==> config.mk <==
export PLATFORM = asap7
export DESIGN_NAME = unary_stream_decoder
export DESIGN_NICKNAME = d
export VERILOG_FILES = /design/src/rtl/unary_stream_decoder.sv
export SDC_FILE = /design/constraint.sdc
export NUM_CORES = 1
export LEC_CHECK = 0
export BUFFER_PORTS_ARGS = -buffer_cell BUFx2_ASAP7_75t_R
export CORE_AREA = 2 2 9.2 9.4
export CORNER = TC
export DETAILED_ROUTE_END_ITERATION = 6
export DIE_AREA = 0 0 11.2 11.4
export PLACE_DENSITY = 0.75
export SYNTH_ARGS = -nofsm -noshare
export SYNTH_HDL_FRONTEND = slang
export SYNTH_SLANG_ARGS = --single-unit
==> constraint.sdc <==
# times in ps, capacitances in fF
create_clock -name clk -period 400 [get_ports clk]
set_input_delay 60 -clock clk [delete_from_list [all_inputs] [get_ports clk]]
set_output_delay 60 -clock clk [all_outputs]
set_load 1 [all_outputs]
==> src/rtl/unary_stream_decoder.sv <==
// Unary stream decoder: counts the ones in a STREAM_LEN-bit unary stream and
// reports running lower/upper bounds, a double-scale midpoint estimate and an
// early-convergence flag while the stream is in flight. The final count is
// held on a valid/ready result port until the binary back-end takes it.
module unary_stream_decoder #(
  parameter int STREAM_LEN  = 32,
  parameter int COUNT_WIDTH = $clog2(STREAM_LEN + 1),
  parameter int EPSILON     = 0
) (
  input  logic                   clk,
  input  logic                   reset,
  input  logic                   clear,
  input  logic                   bit_in,
  input  logic                   bit_valid,
  output logic [COUNT_WIDTH-1:0] lower_bound,
  output logic [COUNT_WIDTH-1:0] upper_bound,
  output logic [COUNT_WIDTH:0]   midpoint,
  output logic                   converged,
  output logic [COUNT_WIDTH-1:0] result,
  output logic                   result_valid,
  input  logic                   result_ready,
  output logic                   overrun
);

  typedef enum logic {COLLECT = 1'b0, HOLD = 1'b1} state_t;

  localparam logic [COUNT_WIDTH-1:0] LEN = COUNT_WIDTH'(STREAM_LEN);
  localparam logic [COUNT_WIDTH-1:0] ONE = COUNT_WIDTH'(1);

  state_t                 state, state_n;
  logic [COUNT_WIDTH-1:0] ones_cnt, ones_n;
  logic [COUNT_WIDTH-1:0] bit_cnt, bit_n;
  logic [COUNT_WIDTH-1:0] result_n;
  logic                   result_valid_n, overrun_n;

  logic [COUNT_WIDTH-1:0] base_bits, base_ones;
  logic [COUNT_WIDTH-1:0] bit_ext;
  logic [COUNT_WIDTH-1:0] remaining;
  logic                   take;
  logic                   handshake;

  assign bit_ext   = COUNT_WIDTH'(bit_in);
  assign handshake = result_valid && result_ready;

  // Derived status: bounds on the final count given what is still to come.
  always_comb begin
    remaining   = LEN - bit_cnt;
    lower_bound = ones_cnt;
    upper_bound = ones_cnt + remaining;
    midpoint    = {ones_cnt, 1'b0} + {1'b0, remaining};
    converged   = (state == COLLECT) && (int'(remaining) <= EPSILON);
  end

  // Next-state and datapath update. A handshake in HOLD restarts the counters
  // from zero and lets a same-cycle valid bit become bit 1 of the next stream,
  // so back-to-back streams lose no bit. With STREAM_LEN = 1 that bit can
  // complete the new stream immediately, which the shared accept path covers.
  always_comb begin
    state_n        = state;
    ones_n         = ones_cnt;
    bit_n          = bit_cnt;
    result_n       = result;
    result_valid_n = result_valid;
    overrun_n      = overrun;
    base_bits      = bit_cnt;
    base_ones      = ones_cnt;
    take           = 1'b0;
    if (clear) begin
      state_n        = COLLECT;
      ones_n         = '0;
      bit_n          = '0;
      result_valid_n = 1'b0;
      overrun_n      = 1'b0;
    end else begin
      unique case (state)
        COLLECT: take = bit_valid;
        HOLD: begin
          if (handshake) begin
            state_n        = COLLECT;
            result_valid_n = 1'b0;
            base_bits      = '0;
            base_ones      = '0;
            bit_n          = '0;
            ones_n         = '0;
            take           = bit_valid;
          end else if (bit_valid) begin
            overrun_n = 1'b1;
          end
        end
        default: state_n = COLLECT;
      endcase
      if (take) begin
        bit_n  = base_bits + ONE;
        ones_n = base_ones + bit_ext;
        if (bit_n == LEN) begin
          result_n       = ones_n;
          result_valid_n = 1'b1;
          state_n        = HOLD;
        end
      end
    end
  end

  // State register.
  always_ff @(posedge clk or negedge reset) begin
    if (!reset) state <= COLLECT;
    else        state <= state_n;
  end

  // Counters, held result and sticky overrun flag.
  always_ff @(posedge clk or negedge reset) begin
    if (!reset) begin
      ones_cnt     <= '0;
      bit_cnt      <= '0;
      result       <= '0;
      result_valid <= 1'b0;
      overrun      <= 1'b0;
    end else begin
      ones_cnt     <= ones_n;
      bit_cnt      <= bit_n;
      result       <= result_n;
      result_valid <= result_valid_n;
      overrun      <= overrun_n;
    end
  end

endmodule

## Word level (Yosys, flattened, before mapping)

Cells that the tools add are included.

- $mul: 0
- Bitwise logic cells: 2
- Reductions and logical operators: 6
- Div/mod/pow operators: 0
- Shift operators: 0
- Mux-type cells: 27
- Magnitude comparators: 1
- Add/subtract/negate cells: 5
- Equal/unequal tests: 2

Operators with widths:

| operator | number |
|---|---|
| $mux W6 | 10 |
| $mux W1 | 16 |
| $add A7 B6 Y7 | 1 |
| $add A6 B1 Y6 | 1 |
| $add A6 B1 Y6 const B | 1 |
| $add A6 B6 Y6 | 1 |
| $eq A6 B6 Y1 const B | 1 |
| $le A6 B1 Y1 const B | 1 |
| $reduce_and A3 Y1 | 2 |
| $sub A6 B6 Y6 const A | 1 |
| $reduce_bool A2 Y1 | 2 |
| $logic_and A1 B1 Y1 | 2 |
| $ne A2 B2 Y1 const B | 1 |
| $not A1 Y1 | 2 |
| $pmux W1 S2 | 1 |

- Memory bits (read-only): 0
- Bits in writable memories: 0
- Memories kept: 0
- Bits in latches: 0
- Output and inout bits: 28
- Register bits: 21

## Depth between registers and ports, before layout

Gate-level depths: netlist of the first run.

- Depth in word-level cells: 9
- Mapped depth: 10
- Depth with buffers taken out: 9

## Least setup slack after synthesis of the first run

OpenSTA, ideal clock, no wires.

- Kind: reg2out
- Start: register bit_cnt[0]
- End: output port midpoint[6]
- Stages on the path, launching flop included: 11
- Buffers on the path: 1
- Setup slack: -15.2 ps
- Arrival time: 355.2 ps
- Cell sequence: DFFASRHQNx1 -> BUFx4f -> XNOR2x2 -> OR2x2 -> FAx1 -> FAx1 -> INVx1 -> NAND2x1 -> AO22x1 -> AO221x1 -> XNOR2x2

- Longest elaborated chain between the ends: 2

RTL lines:

| item | line | text |
|---|---|---|
| start, declared | 32 | `logic [COUNT_WIDTH-1:0] bit_cnt, bit_n;` |
| start signal, assigned | 120 | `bit_cnt <= bit_n;` |
| $sub A6 B6 Y6 | 47 | `remaining = LEN - bit_cnt;` |
| $add A7 B6 Y7 | 50 | `midpoint = {ones_cnt, 1'b0} + {1'b0, remaining};` |
| end, declared | 17 | `output logic [COUNT_WIDTH:0] midpoint,` |

Every way passes these cells.

## Worst setup path in the final report of the first run

Same ends and word-level chain as after synthesis.

==> run_results.csv, run 1 <==
group,metric,value,unit
global_route,grt_pass1_vias,1781,
drt,wl,526,um
logic_synthesis,synthTopCellsByArea,"DFFASRHQNx1 (32%), XNOR2x2 (12%), INVx1 (5.4%), AND3x1 (5.2%), FAx1 (4.9%)",
pwr,p_int,0.0000760,W
sta,setup_slack,-66.2,ps
floorplanning,die_w,11.2,um
floorplanning,die-area,128,um^2
placement,place_area,29.8,um^2
pwr,vdd_drop_max,0.00110,V
cts,cts_inserted_buffers,3,
sta,drv_slew,0,
pwr,power_density,3850,nW/um^2
global_route,track_usage,5.05,%
drt,final_antenna_net_count,0,
cts,cts_buffer_depth,2,
cells_and_area,fillerInstances,308,
flow_run,maxCapViolCount,0,
critical_path,reg2reg_from,"result_valid",
floorplanning,fp.dieH,11.4,um
drt,viasPerCell,6.24,
sta,period_minus_slack,466,ps
global_route,grt_pass1_wl,865,um
sta,finClkSkew,4.42,ps
critical_path,critPathMaxFanout,10,
sta,tightest_slew,121,ps
cells_and_area,stdcell_count,294,
cts,cts_max_level,1,
drt,vias,1836,
cells_and_area,antenna_cells,0,
cells_and_area,finish.net_count,255,
cts,clk_latency,49,ps
logic_synthesis,synth-main-ff-cell,"DFFASRHQNx1",
critical_path,worst-endpoint-arrival,406,ps
cells_and_area,fin_util,60.5,%
cts,cts_resized,0,
drt,wl_per_cell,1.79,um
cts,path_clk_slew,38,ps
global_route,grt_overflow_total,0,
logic_synthesis,yosys.area.top_type_share,31.8,%
logic_synthesis,synth_largest_area_cell,"DFFASRHQNx1",
critical_path,crit_required,340,ps
sta,rsz0062_at_grt,"true",
logic_synthesis,netlist_area,25.0,um^2
logic_synthesis,yosysSeqAreaShare,31.8,%
global_route,grt_max_degree,22,
logic_synthesis,synthesis.instances,185,
pwr,p_switching,0.0000404,W
drt,dr.pass1.iters,3,
logic_synthesis,ys_async_sr_fraction,100,%
sta,slew_headroom,62.2,%
drt,initialDrtViolationCount,62,
floorplanning,fp-row-count,26,
placement,place_congestion,0.548,
critical_path,end_kind,"output pin",
placement,place_inst,290,
cells_and_area,syn_to_final_growth,21.0,%
critical_path,worstSetupPathType,"register to output pin",
pwr,switching_share,34.7,%
sta,fin_crit_sh,117,%
cts,hold_buffers,0,
pwr,power_frac_clock,32.8,%
critical_path,cp-startpoint,"bit_cnt[0]",
pwr,p_leak,25.3,nW
cells_and_area,drive_above_1_share,43.8,%
cts,cts_tree,"built",
cts,cts-root-buf,"BUFx2",
logic_synthesis,ys_ff_latch,21,
pwr,power_frac_comb,33.6,%
sta,fmax,2.15,GHz
run_status,status,"finished, violations left",
floorplanning,core_area,50.0,um^2
pwr,seq_power_share,33.6,%
cells_and_area,fin_area,30.3,um^2
run_status,violations,"setup timing",
placement,portBuffers,33,
logic_synthesis,yosysUniqueCellTypes,33,
sta,hold_viol_final,0,
sta,setup_viol_count_final,6,
floorplanning,ios,34,
worst_hold_path,min_path_type,"primary input to async pin",
logic_synthesis,synth_warnings,1,
logic_synthesis,syn_area_per_cell,0.135,um^2
placement,dp_hpwl,416,um
cts,cts_sinks,21,
floorplanning,start_util,50.0,%
drt,drc,0,
critical_path,startpoint_type,"register",
cts,post-cts-setup-buffers,0,
final timing paths:
path	end	slack [ps]	cells past startpoint
max reg2reg	result[1]	69	5
max	midpoint[6]	-66	10
max in group asynchronous	bit_cnt[4]	356	1
min reg2reg	result[0]	56	1
min	result[2]	16	1
min in group clk	state	20	2
cell usage after synthesis, drive strengths merged, types with 2 or more instances:
| master | count |
|---|---|
| OA31 | 2 |
| NAND2 | 3 |
| OA21 | 9 |
| OR3 | 8 |
| DFFASRHQN | 21 |
| AO31 | 4 |
| AO22 | 2 |
| OA211 | 4 |
| AND4 | 6 |
| AND2 | 9 |
| AO21 | 10 |
| AO32 | 2 |
| OAI21 | 6 |
| XNOR2 | 18 |
| AND3 | 15 |
| MAJ | 2 |
| INV | 33 |
| NOR2 | 4 |
| OR2 | 2 |
| XOR2 | 3 |
| BUF | 10 |
| FA | 6 |
worst max-delay path, cell delays in order (launching register included):
cell and delay, ps:
DFFASRHQNx1 72, BUFx3 33, AND3x1 29, XNOR2x2 41, FAx1 29, BUFx3 29, AO21x1 18, AO22x1 22
AO221x1 29, XNOR2x2 36, BUFx3 18
layer usage:
metal	up-vias	wire, um	track usage [%]
M4	17	49	1.83
M2	1037	208	11.7
M7	-	0	0
M1	692	-	-
M6	0	0	0
M3	90	255	9.63
M5	0	13	1.38
through the flow:
step | setup WS (ps) | setup TNS, ps | hold slack (ps) | power, W
2_1_floorplan | -8.94 | -15.3 | 38.8 | 0.0000676
6_report | -66.2 | -246 | 16.3 | 0.000116
3_5_place_dp | -8.56 | -8.56 | 58.3 | 0.0000801
5_1_grt | -82.9 | -349 | 16.5 | 0.000121
3_3_place_gp | -3.85 | -3.85 | 58.2 | 0.0000798
4_1_cts | -69.0 | -260 | 18.0 | 0.000117
state kept, by name, summed over array words and instances (netlist names):
register	flops
state	1
result_valid	1
bit_cnt	6
lower_bound	6
result	6
overrun	1
cell type report:
type	count	area (um^2)	area share [%]
inverters	33	1.47	4.86
multi-input cells	120	14.7	48.5
flip-flops and latches	21	7.96	26.3
repair buffers	43	3.30	10.9
clock buffers	4	0.423	1.40
well taps	52	1.52	5.01
tie cells	21	0.919	3.03
kinds of logic (layout without fill, tap and decap cells):
family                     after synthesis  after routing  share of synthesized area [%]
AOI/OAI and AO/OA                       41             41                           20.4
xor gates and xnor gates                21             21                           13.5
DFF                                     21             21                           31.8
buffers and inverters                   43             80                           9.27
and+or+nand+nor                         50             50                           18.9
other                                    1             21                          0.175
adders and majority gates                8              8                           5.94
layout by cell type, fill, tap and decap left out:
cell type    instances
NAND3x2              1
OR4x1                1
OR3x1                8
XOR2x2               3
AND3x1              15
AO21x1               9
OA21x2               9
BUFx3               11
TIEHIx1             21
AO31x2               4
INVx2                2
AND2x2               9
OA211x2              4
FAx1                 6
AO32x1               2
OA31x2               2
OR5x1                1
INVx1               31
MAJx2                2
NAND2x1              3
AND4x1               4
AO22x1               2
BUFx2               35
XNOR2x2             18
BUFx10               1
AND4x2               2
AO221x1              1
AOI21x1              1
OAI21x1              6
AO21x2               1
DFFASRHQNx1         21
OR2x2                2
NOR2x1               4
power by group through the flow:
stage,registers (W),logic (W),clock network (W)
floorplan,0.0000404,0.0000272,0
global placement,0.0000405,0.0000393,0
detailed placement,0.0000406,0.0000395,0
CTS,0.0000391,0.0000396,0.0000385
global route,0.0000392,0.0000413,0.0000408
finish,0.0000391,0.0000391,0.0000382
Note: power is estimated with default switching activity, not from simulation.
==> run 2: changes to the inputs <==
==> config.mk (replaced) <==
export PLATFORM = asap7
export DESIGN_NAME = unary_stream_decoder
export DESIGN_NICKNAME = d
export VERILOG_FILES = /design/src/rtl/unary_stream_decoder.sv
export SDC_FILE = /design/constraint.sdc
export NUM_CORES = 1
export LEC_CHECK = 0
export CORE_AREA = 1 1 7.8 8
export CORNER = TC
export DETAILED_ROUTE_END_ITERATION = 6
export DIE_AREA = 0 0 8.8 9
export DONT_BUFFER_PORTS = 1
export PLACE_DENSITY = 0.76
export SYNTH_ARGS = -nofsm -noshare
export SYNTH_HDL_FRONTEND = slang
export SYNTH_SLANG_ARGS = --single-unit
==> run 2 against run 1 <==
- global-route usage is 2.9 points higher
- clock power barely moved
- final cell count fell by 11%
- clock skew decreased by 0.36 ps
- sequential share of layout area increased by 2.0 points
- register-to-register slack worse by 5 ps
- sequential power is essentially flat
- core utilization up 1.1 points
- the run still ends with setup timing unresolved
- non-clock buffer count shrank 30
- die area shrank 38%
==> run_results.csv, run 2 (same netlist as run 1, synthesis figures left out) <==
group,metric,value,unit
cells_and_area,antenna_cells,0,
floorplanning,fp.dieH,9,um
cts,cts_buffer_depth,2,
cts,cts-root-buf,"BUFx2",
cts,cts_tree,"built",
global_route,grt_pass1_wl,794,um
sta,tightest_slew,124,ps
critical_path,critPathMaxFanout,5,
flow_run,maxCapViolCount,0,
sta,fin_crit_sh,115,%
drt,vias,1738,
cts,cts_sinks,21,
global_route,grt_max_degree,22,
sta,fmax,2.17,GHz
drt,route.m3.wl,245,um
floorplanning,ios,34,
sta,hold_viol_final,0,
cts,cts_inserted_buffers,3,
global_route,grt_overflow_total,0,
cells_and_area,finish.net_count,225,
floorplanning,die_w,8.80,um
sta,period_minus_slack,460,ps
placement,place_congestion,0.510,
cts,clk_latency,49,ps
drt,route.m4.wl,67,um
global_route,track_usage,7.97,%
drt,initialDrtViolationCount,45,
sta,setup_viol_count_final,6,
cts,path_clk_slew,38,ps
cts,cts_max_level,1,
pwr,power_density,3930,nW/um^2
global_route,grt_pass1_vias,1609,
drt,final_antenna_net_count,0,
drt,m2_length,160,um
critical_path,end_kind,"output pin",
critical_path,crit_required,340,ps
drt,viasPerCell,6.63,
critical_path,crit_chain,"AND2x2 > XNOR2x2 > FAx1 > FAx1 > BUFx3 > OA21x2 > AO22x1 > AO221x1 > XNOR2x2",
run_status,status,"finished, violations left",
worst_hold_path,min_path_type,"primary input to async pin",
critical_path,reg2reg_from,"result_valid",
sta,setup_slack,-60.5,ps
critical_path,worst-endpoint-arrival,400,ps
floorplanning,fp-row-count,25,
drt,drc,0,
cells_and_area,fin_util,61.7,%
sta,finClkSkew,4.06,ps
cells_and_area,multi_input_area,14.7,um^2
sta,rsz0062_at_grt,"true",
pwr,vdd_drop_max,0.00148,V
pwr,p_leak,22.2,nW
drt,wl,488,um
cells_and_area,drive_above_1_share,35.8,%
placement,portBuffers,0,
cells_and_area,regArea,7.96,um^2
critical_path,worstSetupPathType,"register to output pin",
pwr,power,0.000110,W
critical_path,r2r_slack,64,ps
drt,dr.pass1.iters,3,
critical_path,r2r_cells,5,
drt,wl_per_cell,1.86,um
cells_and_area,fillerInstances,242,
cells_and_area,syn_to_final_growth,12.3,%
critical_path,r2r_end,"result[1]",
floorplanning,die-area,79.2,um^2
cells_and_area,final_cell_mix,"INVx1 (31), DFFASRHQNx1 (21), TIEHIx1 (21)",
critical_path,slowest_delay,79,ps
sta,drv_slew,0,
run_status,violations,"setup timing",
cells_and_area,layout_commonest_cell,"INVx1",
critical_path,startpoint_type,"register",
sta,slew_headroom,61.2,%
floorplanning,core_area,45.6,um^2
critical_path,cp_slowest_cell,"DFFASRHQNx1",
floorplanning,start_util,54.9,%
placement,dp_hpwl,379,um
-- run 2: changes by cell type in the layout (fill, tap and decap cells not counted) --
cell,delta
BUFx2,-30
BUFx3,-1
BUFx6f,+1
-- run 2: area by class of cell --
class	count	share of cell area (%)
tap	50	5.19
clock buffer	4	1.50
sequential	21	28.3
timing repair buffer	13	4.15
inverter	33	5.24
multi-input combinational	120	52.3
tie	21	3.27
-- run 2: layer usage --
| layer | up-vias | part of all wire [%] | GRT usage [%] |
|---|---|---|---|
| M2 | 953 | 33 | 16.3 |
| M5 | 0 | 2.7 | 1.97 |
| M4 | 21 | 14 | 3.65 |
| M7 | - | 0 | 0 |
| M1 | 633 | - | - |
| M3 | 131 | 50 | 16.8 |
| M6 | 0 | 0 | 0 |
-- run 2: worst max-delay path, delay by kind of cell, from the launching register on --
kind | cells | cell delay (ps)
xor+xnor | 2 | 70
buf+inv | 1 | 29
fa+ha+maj | 2 | 65
compound gates | 3 | 78
flops | 1 | 79
simple gates | 1 | 30
-- run 2: through the flow --
step | setup WS [ps] | hold WS [ps] | setup TNS (ps) | std cells | area (um^2)
after floorplan | -8.94 | 38.8 | -15.3 | 205 | 25.9
after global placement | 6.37 | 39.4 | 0 | 254 | 27.3
after detailed placement | 1.27 | 39.3 | 0 | 254 | 27.3
after CTS | -60.0 | 16.3 | -251 | 261 | 27.9
after global routing | -71.1 | 13.6 | -277 | 262 | 28.1
final | -60.5 | 14.6 | -195 | 262 | 28.1
-- run 2: repair_timing --
| action | CTS | global route |
|---|---|---|
| hold endpoints to repair | 23 | 0 |
| pin swaps | 8 | 6 |
| hold buffers | 2 | 0 |
| gates resized for setup | 0 | 1 |
| gates cloned | 0 | 0 |
| endpoints found under the setup margin | 6 | 6 |
| setup buffers | 1 | 1 |
-- run 2: report_power, final --
group          internal (W)  switching [W]  total [W]
logic             0.0000159      0.0000168  0.0000327
registers         0.0000380     0.00000134  0.0000393
clock network     0.0000182      0.0000202  0.0000384
-- run 2: how the worst max path moves through the flow --
stage / startpoint / end / slack, ps / cells after the start
CTS: bit_cnt[1] / midpoint[6] / -60 / 9
global route: bit_cnt[0] / midpoint[6] / -71 / 9
detailed placement: bit_cnt[0] / midpoint[6] / 1 / 9
floorplan: bit_cnt[0] / midpoint[6] / -9 / 10
finish: bit_cnt[0] / midpoint[6] / -60 / 9
global placement: bit_cnt[0] / midpoint[6] / 6 / 9
==> run 3: changes to the inputs <==
--- a/config.mk
+++ b/config.mk
@@ -10,7 +10,7 @@
 export DETAILED_ROUTE_END_ITERATION = 6
 export DIE_AREA = 0 0 8.8 9
 export DONT_BUFFER_PORTS = 1
-export PLACE_DENSITY = 0.76
+export PLACE_DENSITY = 0.88
 export SYNTH_ARGS = -nofsm -noshare
 export SYNTH_HDL_FRONTEND = slang
 export SYNTH_SLANG_ARGS = --single-unit
==> run 3 against run 2 <==
- the flow still finishes with violations (setup timing)
- setup slack improved by 0.75 ps
- via count rose by 0.58%
- highest routed layer unchanged
- critical path type unchanged
- clock power fell by 1%
- flip-flop and latch count did not move
- critical endpoint unchanged
- clock skew rose by 0.90 ps
- first-iteration DRC count rose by 24%
- register-to-register slack improved by 4 ps
- die area did not move
==> run_results.csv, run 3 (same netlist as run 1, synthesis figures left out) <==
group,metric,value,unit
sta,drv_slew,0,
pwr,power_frac_comb,30.4,%
floorplanning,core_area,45.6,um^2
cts,cts-root-buf,"BUFx2",
floorplanning,start_util,54.9,%
placement,dp_hpwl,367,um
floorplanning,die_w,8.80,um
pwr,p_leak,22.3,nW
sta,timing.hold.ws,15.9,ps
sta,slew_headroom,62.3,%
drt,vias,1748,
cells_and_area,drive_above_1_share,36.2,%
cells_and_area,finish.net_count,226,
sta,tightest_slew,121,ps
global_route,grt_max_degree,22,
cts,cts_tree,"built",
pwr,p_switching,0.0000377,W
drt,drc,0,
critical_path,startpoint_type,"register",
sta,finClkSkew,4.97,ps
pwr,power_density,3920,nW/um^2
drt,final_antenna_net_count,0,
pwr,seq_power_share,35.3,%
run_status,violations,"setup timing",
cells_and_area,fillerInstances,246,
critical_path,crit_required,340,ps
cells_and_area,final_cell_mix,"INVx1 (31), DFFASRHQNx1 (21), TIEHIx1 (21)",
sta,hold_viol_final,0,
pwr,power_frac_clock,34.3,%
flow_run,maxCapViolCount,0,
floorplanning,ios,34,
sta,rsz0062_at_grt,"true",
global_route,grt_pass1_wl,762,um
floorplanning,fp-row-count,25,
critical_path,r2r_slack,67,ps
cts,clk_latency,48,ps
global_route,track_usage,7.73,%
critical_path,worst-endpoint-arrival,400,ps
sta,setup_viol_count_final,5,
critical_path,slowest_delay,76,ps
pwr,switching_share,34.2,%
sta,fmax,2.18,GHz
sta,fin_crit_sh,115,%
placement,portBuffers,0,
drt,initialDrtViolationCount,56,
pwr,vdd_drop_max,0.00117,V
drt,viasPerCell,6.65,
placement,place_congestion,0.523,
critical_path,worstSetupPathType,"register to output pin",
critical_path,crit_chain,"AND2x2 > XNOR2x2 > FAx1 > FAx1 > INVx1 > NAND2x1 > AO22x1 > AO221x1 > XNOR2x2",
cts,cts_sinks,21,
run_status,status,"finished, violations left",
sta,setup_slack,-59.7,ps
critical_path,cp_slowest_cell,"DFFASRHQNx1",
sta,period_minus_slack,460,ps
cells_and_area,antenna_cells,0,
cts,cts_max_level,1,
floorplanning,fp.dieH,9,um
drt,dr.pass1.iters,2,
global_route,grt_pass1_vias,1604,
pwr,p_int,0.0000727,W
worst_hold_path,min_path_type,"primary input to async pin",
critical_path,end_kind,"output pin",
cts,cts_buffer_depth,2,
placement,dp_slack,-5.40,ps
drt,wl,477,um
cells_and_area,syn_to_final_growth,12.6,%
global_route,grt_overflow_total,0,
cts,path_clk_slew,38,ps
cells_and_area,layout_commonest_cell,"INVx1",
drt,wl_per_cell,1.81,um
floorplanning,die-area,79.2,um^2
critical_path,critPathMaxFanout,5,
cts,cts_inserted_buffers,3,
run 3: cell types whose count changed in the layout (fill, tap and decap cells not counted), sizes merged:
cell,delta
BUF,+1
run 3: critical path: cells and delay by family (launching register included):
| kind | cells | cell delay, ps |
|---|---|---|
| DFF | 1 | 76 |
| adders and majority gates | 2 | 76 |
| and+or+nand+nor | 2 | 39 |
| buffers and inverters | 1 | 31 |
| AOI/OAI and AO/OA | 2 | 59 |
| xor gates and xnor gates | 2 | 69 |
run 3: what timing repair did:
item | CTS | global route
endpoints found under the setup margin | 6 | 6
resized for setup | 1 | 0
setup buffers | 2 | 0
pin swaps | 6 | 2
hold buffers | 2 | 0
endpoints found under the hold margin | 23 | 0
run 3: worst paths after layout:
| kind | start | endpoint | cells past startpoint |
|---|---|---|---|
| min reg2reg | result[0] | result[0] | 1 |
| min in group clk | clear | state | 2 |
| max reg2reg | result_valid | result[1] | 5 |
| min | reset | overrun | 1 |
| max | bit_cnt[0] | midpoint[6] | 9 |
| max in group asynchronous | reset | result[4] | 1 |
run 3: through the flow:
step                      std cells  power (W)  area, um^2  TNS [ps]  util (%)
after floorplan                 205  0.0000676        25.9     -15.3         -
after global placement          255  0.0000709        27.4    -0.430      60.1
after detailed placement        255  0.0000712        27.4     -9.12      60.1
after CTS                       263   0.000111        28.2      -238      61.9
after global routing            263   0.000114        28.2      -282      61.9
final                           263   0.000110        28.2      -195      61.9
run 3: area by class of cell:
| class | count | area (um^2) | share of cell area (%) |
|---|---|---|---|
| Clock buffer | 4 | 0.423 | 1.50 |
| Timing Repair Buffer | 14 | 1.25 | 4.45 |
| Multi-Input combinational cell | 120 | 14.7 | 52.1 |
| Tie cell | 21 | 0.919 | 3.26 |
| Inverter | 33 | 1.47 | 5.23 |
| Sequential cell | 21 | 7.96 | 28.2 |
| Tap cell | 50 | 1.46 | 5.17 |
run 3: power by group through the flow:
| stage | sequential [W] | combinational, W | clock (W) |
|---|---|---|---|
| 4_1_cts | 0.0000390 | 0.0000336 | 0.0000382 |
| 3_3_place_gp | 0.0000404 | 0.0000305 | 0 |
| 5_1_grt | 0.0000390 | 0.0000352 | 0.0000397 |
| 2_1_floorplan | 0.0000404 | 0.0000272 | 0 |
| 6_report | 0.0000390 | 0.0000335 | 0.0000379 |
| 3_5_place_dp | 0.0000404 | 0.0000307 | 0 |
run 3: routing by layer:
metal,GRT usage [%],vias to the layer above,wire length [um]
M3,15.9,129,235
M5,2.76,0,20
M4,2.97,26,62
M2,16.0,959,159
M6,0,0,0
M7,0,-,0
M1,-,634,-
